$ cat config.mk
export PLATFORM = ihp-sg13g2
export DESIGN_NAME = alu_sequencer
export DESIGN_NICKNAME = d
export VERILOG_FILES = /design/src/rtl/alu_sequencer.sv
export SDC_FILE = /design/constraint.sdc
export NUM_CORES = 1
export LEC_CHECK = 0
export BUFFER_PORTS_ARGS = -buffer_cell sg13g2_buf_4
export CELL_PAD_IN_SITES_DETAIL_PLACEMENT = 2
export CELL_PAD_IN_SITES_GLOBAL_PLACEMENT = 2
export CORE_UTILIZATION = 36
export CTS_BUF_LIST = sg13g2_buf_16
export CTS_CLUSTER_DIAMETER = 200
export DETAILED_ROUTE_END_ITERATION = 8
export PLACE_DENSITY_LB_ADDON = 0.05
export SLEW_MARGIN = 20
export SYNTH_ARGS = -nofsm -noshare
export SYNTH_HDL_FRONTEND = slang
export SYNTH_SLANG_ARGS = --single-unit
$ cat constraint.sdc
create_clock -name clock -period 1.8 [get_ports clock]
set_input_delay 0.36 -clock clock [delete_from_list [all_inputs] [get_ports clock]]
set_output_delay 0.36 -clock clock [all_outputs]
set_load 0.01 [all_outputs]
$ cat src/rtl/alu_sequencer.sv
// alu_sequencer: multi-cycle command front end for the combinational 32-bit ALU.
// Screens commands for illegal opcodes and zero divisors, registers legal
// operands onto the ALU inputs, captures the ALU result and returns it over a
// held valid/ready response, while counting good and rejected responses.
module alu_sequencer #(
    parameter int unsigned DATA_WIDTH      = 32,
    parameter int unsigned OPCODE_WIDTH    = 6,
    parameter int unsigned OP_COUNT_WIDTH  = 16,
    parameter int unsigned ERR_COUNT_WIDTH = 8
) (
    input  logic                       clock,
    input  logic                       reset,
    input  logic                       cmdValid,
    output logic                       cmdReady,
    input  logic [OPCODE_WIDTH-1:0]    cmdOpCode,
    input  logic [DATA_WIDTH-1:0]      cmdData1,
    input  logic [DATA_WIDTH-1:0]      cmdData2,
    output logic [OPCODE_WIDTH-1:0]    aluOpCode,
    output logic [DATA_WIDTH-1:0]      aluInputData1,
    output logic [DATA_WIDTH-1:0]      aluInputData2,
    input  logic [DATA_WIDTH-1:0]      aluOutputData,
    output logic                       rspValid,
    input  logic                       rspReady,
    output logic [DATA_WIDTH-1:0]      rspData,
    output logic                       rspError,
    output logic [OP_COUNT_WIDTH-1:0]  opCount,
    output logic [ERR_COUNT_WIDTH-1:0] errCount,
    output logic                       busy
);

    localparam logic [1:0] IDLE  = 2'd0;
    localparam logic [1:0] ISSUE = 2'd1;
    localparam logic [1:0] RESP  = 2'd2;

    localparam logic [OPCODE_WIDTH-1:0] OP_DIV  = OPCODE_WIDTH'(3);
    localparam logic [OPCODE_WIDTH-1:0] OP_MOD  = OPCODE_WIDTH'(4);
    localparam logic [OPCODE_WIDTH-1:0] OP_LAST = OPCODE_WIDTH'(13);

    logic [1:0] state;
    logic       cmdAccept;
    logic       rspAccept;
    logic       cmdIllegal;

    // Handshake qualifiers and command screening
    always_comb begin
        cmdReady   = (state == IDLE);
        rspValid   = (state == RESP);
        busy       = (state != IDLE);
        cmdAccept  = cmdValid && cmdReady;
        rspAccept  = rspValid && rspReady;
        cmdIllegal = (cmdOpCode > OP_LAST) ||
                     (((cmdOpCode == OP_DIV) || (cmdOpCode == OP_MOD)) && (cmdData2 == '0));
    end

    // Sequencer FSM with operand, response and counter registers
    always_ff @(posedge clock or negedge reset) begin
        if (!reset) begin
            state         <= IDLE;
            aluOpCode     <= '0;
            aluInputData1 <= '0;
            aluInputData2 <= '0;
            rspData       <= '0;
            rspError      <= 1'b0;
            opCount       <= '0;
            errCount      <= '0;
        end else begin
            case (state)
                IDLE: begin
                    if (cmdAccept) begin
                        if (cmdIllegal) begin
                            rspData  <= '0;
                            rspError <= 1'b1;
                            state    <= RESP;
                        end else begin
                            aluOpCode     <= cmdOpCode;
                            aluInputData1 <= cmdData1;
                            aluInputData2 <= cmdData2;
                            state         <= ISSUE;
                        end
                    end
                end
                ISSUE: begin
                    rspData  <= aluOutputData;
                    rspError <= 1'b0;
                    state    <= RESP;
                end
                RESP: begin
                    if (rspAccept) begin
                        state <= IDLE;
                        if (rspError) begin
                            if (errCount != '1) begin
                                errCount <= errCount + 1'b1;
                            end
                        end else begin
                            opCount <= opCount + 1'b1;
                        end
                    end
                end
                default: state <= IDLE;
            endcase
        end
    end

endmodule

==> implementation parameters, run 1 <==
Parameter                              Value

Yosys
  XOR/XNOR Fraction of Synth Area    2.28%
  Number of unique standard cell types used by synthesis    29
  Cell count after synthesis    771
  Synthesis-stage register bit count    roughly 130
  Mapped Nets    between 800 and 900
  Fraction of the mapped netlist area in simple logic gates    27.2%
  Most area-hungry cell type in the Yosys netlist    sg13g2_dfrbpq_1
  Dominant combinational cell family by area after synthesis    simple AND/OR/NAND/NOR gates
  Proportion of netlist area held by the largest area contributor    between 40% and 50%
  Most instantiated library cell after synthesis    sg13g2_o21ai_1
  Dominant cells by area after synthesis    sg13g2_dfrbpq_1, sg13g2_o21ai_1, sg13g2_nand4_1, sg13g2_nand3_1, sg13g2_and4_1
  Share of synthesized area occupied by flip-flops and latches    49.6%
  Syn Std Cell Area    about 0.013 mm2
  Average cell area after synthesis    16.5 um2
  YS warnings    1
  Complex-gate fraction of the synthesized area    roughly an eighth
  Most frequent cells after synthesis    sg13g2_o21ai_1, sg13g2_dfrbpq_1, sg13g2_nand4_1, sg13g2_nand2_1, sg13g2_nand3_1
  Commonest register cell after synthesis    sg13g2_dfrbpq_1
  Post-synthesis mux area share    0.427%

Clock network
  Clock tree from TritonCTS    done
  Clock slew seen by the registers of the worst setup and hold paths    0.02 ns
  Post-CTS resize count    0
  Setup repair bufs after CTS    0
  Sinks on Clock Net    roughly 130
  Num CTS Buffers    approximately 50
  Clock tree buffer depth    3
  Post-cts hold buffer count    0
  Clock latency of the later-clocked register in the worst-skew pair    about 0.29 ns
  CTS Root Buffer Type    sg13g2_buf_16
  Number of levels in the clock H-tree    5

Timing
  Rel. slew slack    85.1%
  Unrepaired setup endpoints after global routing    false
  Tightest Pin Transition    approximately 0.37 ns
  Setup violators final    0
  Clock Skews    0.00635 ns
  Setup_tns    0 ns
  Final clock period utilization by the worst path    about 87%
  Highest clock rate    approximately 0.64 GHz
  Worst Slack Setup Final    ~0.24 ns
  Max Slew Vio Count    0
  Min cycle time layout    ~1.6 ns
  Count of final hold-check violations    0
  Pins over their fanout limit    1

Setup path
  Slowest cell on the critical path    sg13g2_nor3_2
  Critical Path, Cell by Cell    nor3_2 -> nand2_1 -> buf_1 -> buf_1 -> buf_1 -> o21ai_1 -> nand3_1
  R2R Setup Slk    0.24 ns
  Critical path class    flop to flop
  Most frequent cell on the critical path    sg13g2_buf_1
  Crit path launch type    flop
  Endpoint required time on the critical path    around 2 ns
  Data arrival time at the worst-slack endpoint    roughly 1.7 ns
  Maximum cell stage delay along the critical path    roughly 0.30 ns
  Peak fanout along the critical path    8
  Worst Setup End Kind    flop

Run
  Number of max-cap violations    0

Routing
  Via Count    roughly 7600
  Per-cell routed wire length    between 30 and 40 um
  Number of violations reported at the end of detailed-routing iteration 0    ~380
  Routed wire length    43200 um
  Number of nets with antenna violations after routing    0
  First drt pass iteration count    4
  DRC violation count after routing    0
  DR vias/cell    about 6.8

Placement
  Routability cong.    around 0.57
  Placed cell count    roughly 1100
  Count of input and output buffers    ~240
  HPWL after DPL    33500 um
  Post-place setup slack    slightly above 0.1 ns

Hold path
  Kind of path behind the tightest hold check    flop to flop

Floorplan
  I/O pins    between 200 and 250
  Width of the chip    about 220 um
  Std-Cell Rows    49
  Area of the core region    between 0.03 and 0.04 mm2
  Tap cells    0
  Chip height    223 um
  Floorplan die area    between 0.04 and 0.05 mm2
  Initial Utilization    36.7%

Status
  Violated checks    max-fanout violations
  Run status    finished, violations left

Layout
  Fillers    around 2100
  Number of cells in the finished layout apart from fillers    around 1100
  Net total in the final layout    about 1200
  Synth-to-layout area growth    47.3%
  Antenna diode instance count    0
  Layout cell share with drive strength beyond 1    around 28%

Power and ir drop
  Power per Cell Area    ~690 mW/mm2
  Highest ir drop seen on vdd    15200 uV
  Leakage    1150 nW

GRT
  All-Layer GR Usage    11.4%
  Vias in the first global route    ~8400
  Largest net degree at the start of global routing    17
  Total grt overflow    0
  Global-route wire length before repair    between 60000 and 70000 um
  Antenna violations before repair    0
per-layer routing:
metal | GRT usage (%) | vias to the layer above | wire length, um
Metal3 | 17.6 | 124 | 19200
Metal1 | - | 3698 | -
Metal4 | 0.227 | 0 | 990
Metal2 | 29.1 | 3779 | 23100
Metal5 | 0 | - | 0
report_power, final:
| group | switching [W] | internal, W | total [W] |
|---|---|---|---|
| clock | 0.00133 | 0.00394 | 0.00527 |
| sequential | 0.000541 | 0.00495 | 0.00549 |
| combinational | 0.000986 | 0.00117 | 0.00216 |
flip-flops by register name, indices dropped and copies added, names as in the netlist:
register / cells
rspError: 1
rspData: 32
errCount: 8
aluOpCode: 6
state: 2
aluInputData1: 32
opCount: 16
aluInputData2: 32
placed cells by master (no fill, tap or decap), types with 6 or more instances in the layout:
cell type / Yosys / final
sg13g2_inv_1: 9 / 10
sg13g2_buf_2: 29 / 17
sg13g2_nor2_1: 9 / 9
sg13g2_nand4_1: 110 / 110
sg13g2_buf_4: 8 / 237
sg13g2_buf_16: 0 / 49
sg13g2_nand2_1: 77 / 77
sg13g2_o21ai_1: 138 / 138
sg13g2_dfrbpq_1: 129 / 129
sg13g2_buf_1: 49 / 136
sg13g2_and4_1: 40 / 40
sg13g2_nor3_1: 6 / 6
sg13g2_nor4_2: 7 / 7
sg13g2_xnor2_1: 16 / 16
sg13g2_nand3_1: 76 / 76
sg13g2_a22oi_1: 33 / 33
final timing paths:
| path | startpoint | endpoint | depth (start not counted) |
|---|---|---|---|
| min in group asynchronous | reset | aluInputData2[20] | 2 |
| min reg2reg | aluOpCode[5] | aluOpCode[5] | 2 |
| max reg2reg | state[0] | aluInputData2[25] | 7 |
| max | state[0] | aluInputData2[25] | 7 |
| max in group asynchronous | reset | aluInputData1[23] | 3 |
| min | aluOpCode[5] | aluOpCode[5] | 2 |
layout make-up:
cell class / count / area, um2 / area share (%)
clock inverter: 1 / 5.44 / 0.0290
timing repair buffer: 395 / 4700 / 25.0
multi-input combinational: 540 / 5480 / 29.2
clock buffer: 49 / 2220 / 11.8
sequential: 129 / 6320 / 33.6
inverter: 9 / 49.0 / 0.261
worst max-delay path: cells and delay by family, from the launching register on:
kind                   cells  cell delay (ns)
AND/OR/NAND/NOR            3             0.59
buffers and inverters      3             0.48
flip-flops                 1             0.23
AO/OA/AOI/OAI              1             0.13
stage by stage:
| step | instance area (um2) | power [W] | util (%) | hold slack [ns] |
|---|---|---|---|---|
| 2_1_floorplan | 12800 | 0.00605 | - | 0.270 |
| 6_report | 18800 | 0.0129 | 54.0 | 0.267 |
| 3_5_place_dp | 16600 | 0.00767 | 47.6 | 0.260 |
| 3_3_place_gp | 16600 | 0.00755 | 47.6 | 0.264 |
| 4_1_cts | 18800 | 0.0130 | 54.0 | 0.244 |
| 5_1_grt | 18800 | 0.0133 | 54.0 | 0.248 |
logic make-up after synthesis:
kind of cell,count (synthesis)
muxes,3
buffers and inverters,102
DFF,129
xor gates and xnor gates,20
AOI/OAI and AO/OA,176
and+or+nand+nor,341
Power figures use the tool's default switching activity.
==> run 2, diff against run 1 <==
Settings changed: BUFFER_PORTS_ARGS -buffer_cell sg13g2_buf_4 to not set, DONT_BUFFER_PORTS set to 1, MAX_ROUTING_LAYER set to Metal4.
==> implementation parameters, run 2 (same netlist as run 1, synthesis figures left out) <==
Parameter                              Value

Power and ir drop
  Total design power    roughly 0.012 W
  Sequential fraction of design power    between 40 and 50%
  Switching Power    approximately 0.0026 W
  Switching share of power    a little over a fifth
  Highest ir drop seen on vdd    roughly 12000 uV
  Share of total power in combinational logic    roughly 7%
  Internal power    between 0.009 and 0.01 W
  Power per Cell Area    ~780 mW/mm2
  Leakage    between 1000 and 1500 nW
  Fraction of power consumed by the clock network    around 45%

Routing
  Number of nets with antenna violations after routing    0
  Routed wire length    a little under 40000 um
  First drt pass iteration count    4
  Via Count    roughly 6600
  Top layer reached by signal wires    Metal4
  Number of violations reported at the end of detailed-routing iteration 0    a little over 300
  Metal4 routed WL    between 600 and 700 um
  DR vias/cell    approximately 7.6
  Metal3 wire length    around 18000 um
  Per-cell routed wire length    about 45 um
  DRC violation count after routing    0
  Routed length on Metal2    between 20000 and 25000 um

Run
  Number of max-cap violations    0

Setup path
  Critical path class    flop to flop
  Number of stages on the worst setup path    6
  R2R Setup Slk    between 0.3 and 0.4 ns
  Most frequent cell on the critical path    sg13g2_buf_1
  Maximum cell stage delay along the critical path    around 0.25 ns
  Peak fanout along the critical path    8
  Crit path launch type    flop
  Slowest cell on the critical path    sg13g2_nor3_2
  Source of the worst register-to-register timing path    state[0]
  Count of cells along the worst register-to-register path    6
  Critical Path, Cell by Cell    nor3_2 -> nand2_1 -> buf_1 -> buf_1 -> o21ai_1 -> nand4_1
  Sum of buffers and inverters on the critical path    2
  Family with the most delay on the worst path    simple AND/OR/NAND/NOR gates
  Worst Setup End Kind    flop
  Worst r2r dst    aluInputData1[11]
  Endpoint required time on the critical path    1.94 ns
  Data arrival time at the worst-slack endpoint    1.63 ns
  Worst setup path startpoint    state[0]

Clock network
  Clock tree buffer depth    3
  CTS Root Buffer Type    sg13g2_buf_16
  Num CTS Buffers    just under 50
  Clock slew seen by the registers of the worst setup and hold paths    0.02 ns
  Setup repair bufs after CTS    0
  Clock tree from TritonCTS    done
  Post-CTS resize count    0
  Sinks on Clock Net    129
  Clock latency of the later-clocked register in the worst-skew pair    approximately 0.28 ns
  Number of levels in the clock H-tree    5
  Post-cts hold buffer count    0

Layout
  Regs by FF count    aluInputData1 x32, aluInputData2 x32, rspData x32
  Net total in the final layout    973
  Antenna diode instance count    0
  Storage cell area    ~0.0063 mm2
  Synth-to-layout area growth    18.8%
  Fillers    ~2200
  Combined area of the multi-input logic cells    between 0.005 and 0.006 mm2
  Number of cells in the finished layout apart from fillers    between 800 and 900
  Most common cell after layout, fill and taps aside    sg13g2_o21ai_1
  Most frequent cells in the layout    sg13g2_o21ai_1, sg13g2_dfrbpq_1, sg13g2_buf_1
  Layout cell share with drive strength beyond 1    8.31%

Timing
  Clock Skews    around 0.0053 ns
  Count of final hold-check violations    0
  Unrepaired setup endpoints after global routing    false
  Rel. slew slack    84.2%
  Setup violators final    0
  Highest clock rate    0.670 GHz
  Pins over their fanout limit    1
  Final clock period utilization by the worst path    82.9%
  Tightest Pin Transition    a little under 0.4 ns
  Setup_tns    0 ns
  Min cycle time layout    1.49 ns
  Max Slew Vio Count    0

Floorplan
  Std-Cell Rows    49
  Area of the core region    0.0348 mm2
  Tap cells    0
  Initial Utilization    a little under two fifths
  I/O pins    between 200 and 250
  Chip height    223 um
  Width of the chip    ~220 um
  Floorplan die area    roughly 0.050 mm2

Status
  Violated checks    max-fanout violations
  Run status    finished, violations left

Placement
  Routability cong.    just over 0.7
  HPWL after DPL    29800 um
  Count of input and output buffers    0
  Placed cell count    a little over 800

Hold path
  Kind of path behind the tightest hold check    primary input to async pin

GRT
  Total grt overflow    0
  All-Layer GR Usage    ~14%
  Largest net degree at the start of global routing    between 100 and 150
  Antenna violations before repair    0
  Global-route wire length before repair    around 58000 um
  Vias in the first global route    about 7000
==> run 2: metrics by stage <==
step,cell area (um2),utilization [%],setup WS (ns),hold WS [ns]
floorplan,12800,-,0.522,0.270
global placement,12900,37.2,0.197,0.317
detailed placement,12900,37.2,0.170,0.320
CTS,15200,43.6,0.267,0.165
global route,15200,43.6,0.113,0.175
finish,15200,43.6,0.307,0.192
==> run 2: metal layers <==
| layer | up-vias | track usage, % |
|---|---|---|
| Metal1 | 3191 | - |
| Metal5 | - | - |
| Metal2 | 3334 | 25.5 |
| Metal4 | 0 | 0 |
| Metal3 | 96 | 16.2 |
==> run 2: area by class of cell <==
type	instances	area share, %
clock buffer	49	14.7
clock inverter	1	0.0359
multi-input combinational	540	36.2
timing repair buffer	138	7.05
inverter	9	0.323
sequential	129	41.7
==> run 2: power by group through the flow <==
stage	combinational, W	clock [W]	sequential [W]
finish	0.000816	0.00528	0.00573
global route	0.000925	0.00548	0.00583
CTS	0.000815	0.00532	0.00577
detailed placement	0.000808	0	0.00579
global placement	0.000746	0	0.00576
floorplan	0.000603	0	0.00544
==> run 2: worst max path at each step <==
stage	endpoint
detailed placement	aluInputData1[22]
floorplan	rspData[23]
global placement	aluInputData1[23]
global route	aluInputData1[11]
finish	aluInputData1[11]
CTS	aluInputData1[11]
==> run 3, diff against run 2 <==
Clock period 1.8 ns to 1.3 ns, I/O delays scaled along.
==> implementation parameters, run 3 (same netlist as run 1, synthesis figures left out) <==
Parameter                              Value

Status
  Run status    finished, violations left
  Violated checks    max-fanout violations

Clock network
  CTS Root Buffer Type    sg13g2_buf_16
  Num CTS Buffers    between 40 and 50
  Post-cts hold buffer count    0
  Clock tree from TritonCTS    done
  Sinks on Clock Net    around 130
  Clock slew seen by the registers of the worst setup and hold paths    ~0.020 ns
  Number of levels in the clock H-tree    5
  Clock tree buffer depth    3
  Clock latency of the later-clocked register in the worst-skew pair    0.29 ns

Routing
  First drt pass iteration count    4
  Number of violations reported at the end of detailed-routing iteration 0    around 310
  Per-cell routed wire length    44.2 um
  Routed wire length    about 39000 um
  DR vias/cell    7.47
  Number of nets with antenna violations after routing    0
  DRC violation count after routing    0
  Via Count    ~6600

Timing
  Tightest Pin Transition    0.447 ns
  Max Slew Vio Count    0
  Rel. slew slack    82.2%
  Setup violators final    0
  Setup_tns    0 ns
  Count of final hold-check violations    0
  Final clock period utilization by the worst path    between 90 and 100%
  Highest clock rate    0.822 GHz
  Pins over their fanout limit    1
  Unrepaired setup endpoints after global routing    false
  Min cycle time layout    around 1.2 ns
  Clock Skews    between 0.008 and 0.009 ns
  Worst Slack Setup Final    approximately 0.083 ns

Placement
  Routability cong.    around 0.72
  HPWL after DPL    between 20000 and 30000 um
  Count of input and output buffers    0
  Post-place setup slack    -0.210 ns
  DP Area    approximately 0.014 mm2

Layout
  Most common cell after layout, fill and taps aside    sg13g2_o21ai_1
  Antenna diode instance count    0
  Synth-to-layout area growth    23.6%
  Most frequent cells in the layout    sg13g2_o21ai_1, sg13g2_dfrbpq_1, sg13g2_nand4_1
  Layout cell share with drive strength beyond 1    between 10% and 20%
  Net total in the final layout    just under 1000
  Regs by FF count    aluInputData1 x32, aluInputData2 x32, rspData x32
  Final non-filler cell area    0.0158 mm2

Power and ir drop
  Power per Cell Area    between 1000 and 1500 mW/mm2
  Sequential fraction of design power    48.1%
  Highest ir drop seen on vdd    around 11000 uV
  Switching Power    ~0.0036 W
  Share of total power in combinational logic    7.3%
  Fraction of power consumed by the clock network    roughly 45%
  Leakage    1300 nW
  Switching share of power    a little over a fifth
  Total design power    around 0.016 W
  Internal power    0.0128 W

Setup path
  R2R Setup Slk    roughly 0.083 ns
  Crit path launch type    flop
  Source of the worst register-to-register timing path    state[0]
  Worst Setup End Kind    flop
  Peak fanout along the critical path    8
  Critical path class    flop to flop
  Count of cells along the worst register-to-register path    5
  Worst r2r dst    rspData[7]
  Endpoint required time on the critical path    approximately 1.5 ns
  Data arrival time at the worst-slack endpoint    between 1 and 1.5 ns

Floorplan
  I/O pins    between 200 and 250
  Floorplan die area    0.0498 mm2
  Tap cells    0
  Chip height    223 um
  Std-Cell Rows    49
  Area of the core region    0.0348 mm2
  Width of the chip    around 220 um
  Initial Utilization    between 30% and 40%

Hold path
  Kind of path behind the tightest hold check    primary input to async pin

GRT
  Antenna violations before repair    0
  Global-route wire length before repair    58500 um
  All-Layer GR Usage    14.3%
  Largest net degree at the start of global routing    130
  Total grt overflow    0
  Vias in the first global route    7206

Run
  Number of max-cap violations    0
## run 3: cell types whose count changed in the layout (fill, tap and decap cells not counted), sizes merged
| cell | before | now |
|---|---|---|
| buf | 187 | 199 |
## run 3: through the flow
stage / hold slack, ns / instances / util (%)
4_1_cts: 0.0592 / 877 / 45.3
6_report: 0.0842 / 878 / 45.3
2_1_floorplan: 0.270 / 771 / -
3_5_place_dp: 0.320 / 827 / 38.8
3_3_place_gp: 0.312 / 826 / 38.8
5_1_grt: 0.0674 / 878 / 45.3
## run 3: worst max path at each step
stage                       from                end  slack [ns]  cells past startpoint
floorplan           cmdData2[14]        rspData[23]        0.12                      6
global placement    cmdData2[18]   aluInputData1[5]       -0.06                      7
detailed placement  cmdData2[30]   aluInputData1[5]       -0.21                      7
CTS                     state[0]        rspData[25]        0.02                      5
global route            state[0]  aluInputData2[16]       0.002                      7
finish                  state[0]         rspData[7]        0.08                      5
## run 3: area by class of cell
type | instances | area [um2]
Fill cell | 2164 | 19000
Sequential cell | 129 | 6320
Multi-Input combinational cell | 540 | 5490
Clock buffer | 49 | 2220
Timing Repair Buffer | 150 | 1670
Inverter | 9 | 49.0
Clock inverter | 1 | 5.44
## run 3: per-layer routing
layer	track usage, %	routed length [um]
Metal2	25.8	20700
Metal3	16.4	17800
Metal4	0	295
Metal5	-	0
## run 3: repair_timing
action | in CTS | in global routing
endpoints found under the setup margin | 1 | 64
setup buffers | 0 | 1
gates resized for setup | 1 | 2
pin swaps | 0 | 2
## run 3: critical path, cell delays in order (launching register included)
cell and delay [ns]:
sg13g2_dfrbpq_1 0.20, sg13g2_buf_1 0.12, sg13g2_o21ai_1 0.38, sg13g2_buf_2 0.25
sg13g2_a22oi_1 0.10, sg13g2_o21ai_1 0.06
## run 3: power groups by stage
stage	sequential, W	combinational (W)	clock (W)
finish	0.00789	0.00121	0.00731
global route	0.00803	0.00137	0.00755
CTS	0.00794	0.00121	0.00735
detailed placement	0.00796	0.00120	0
global placement	0.00793	0.00112	0
floorplan	0.00754	0.000835	0
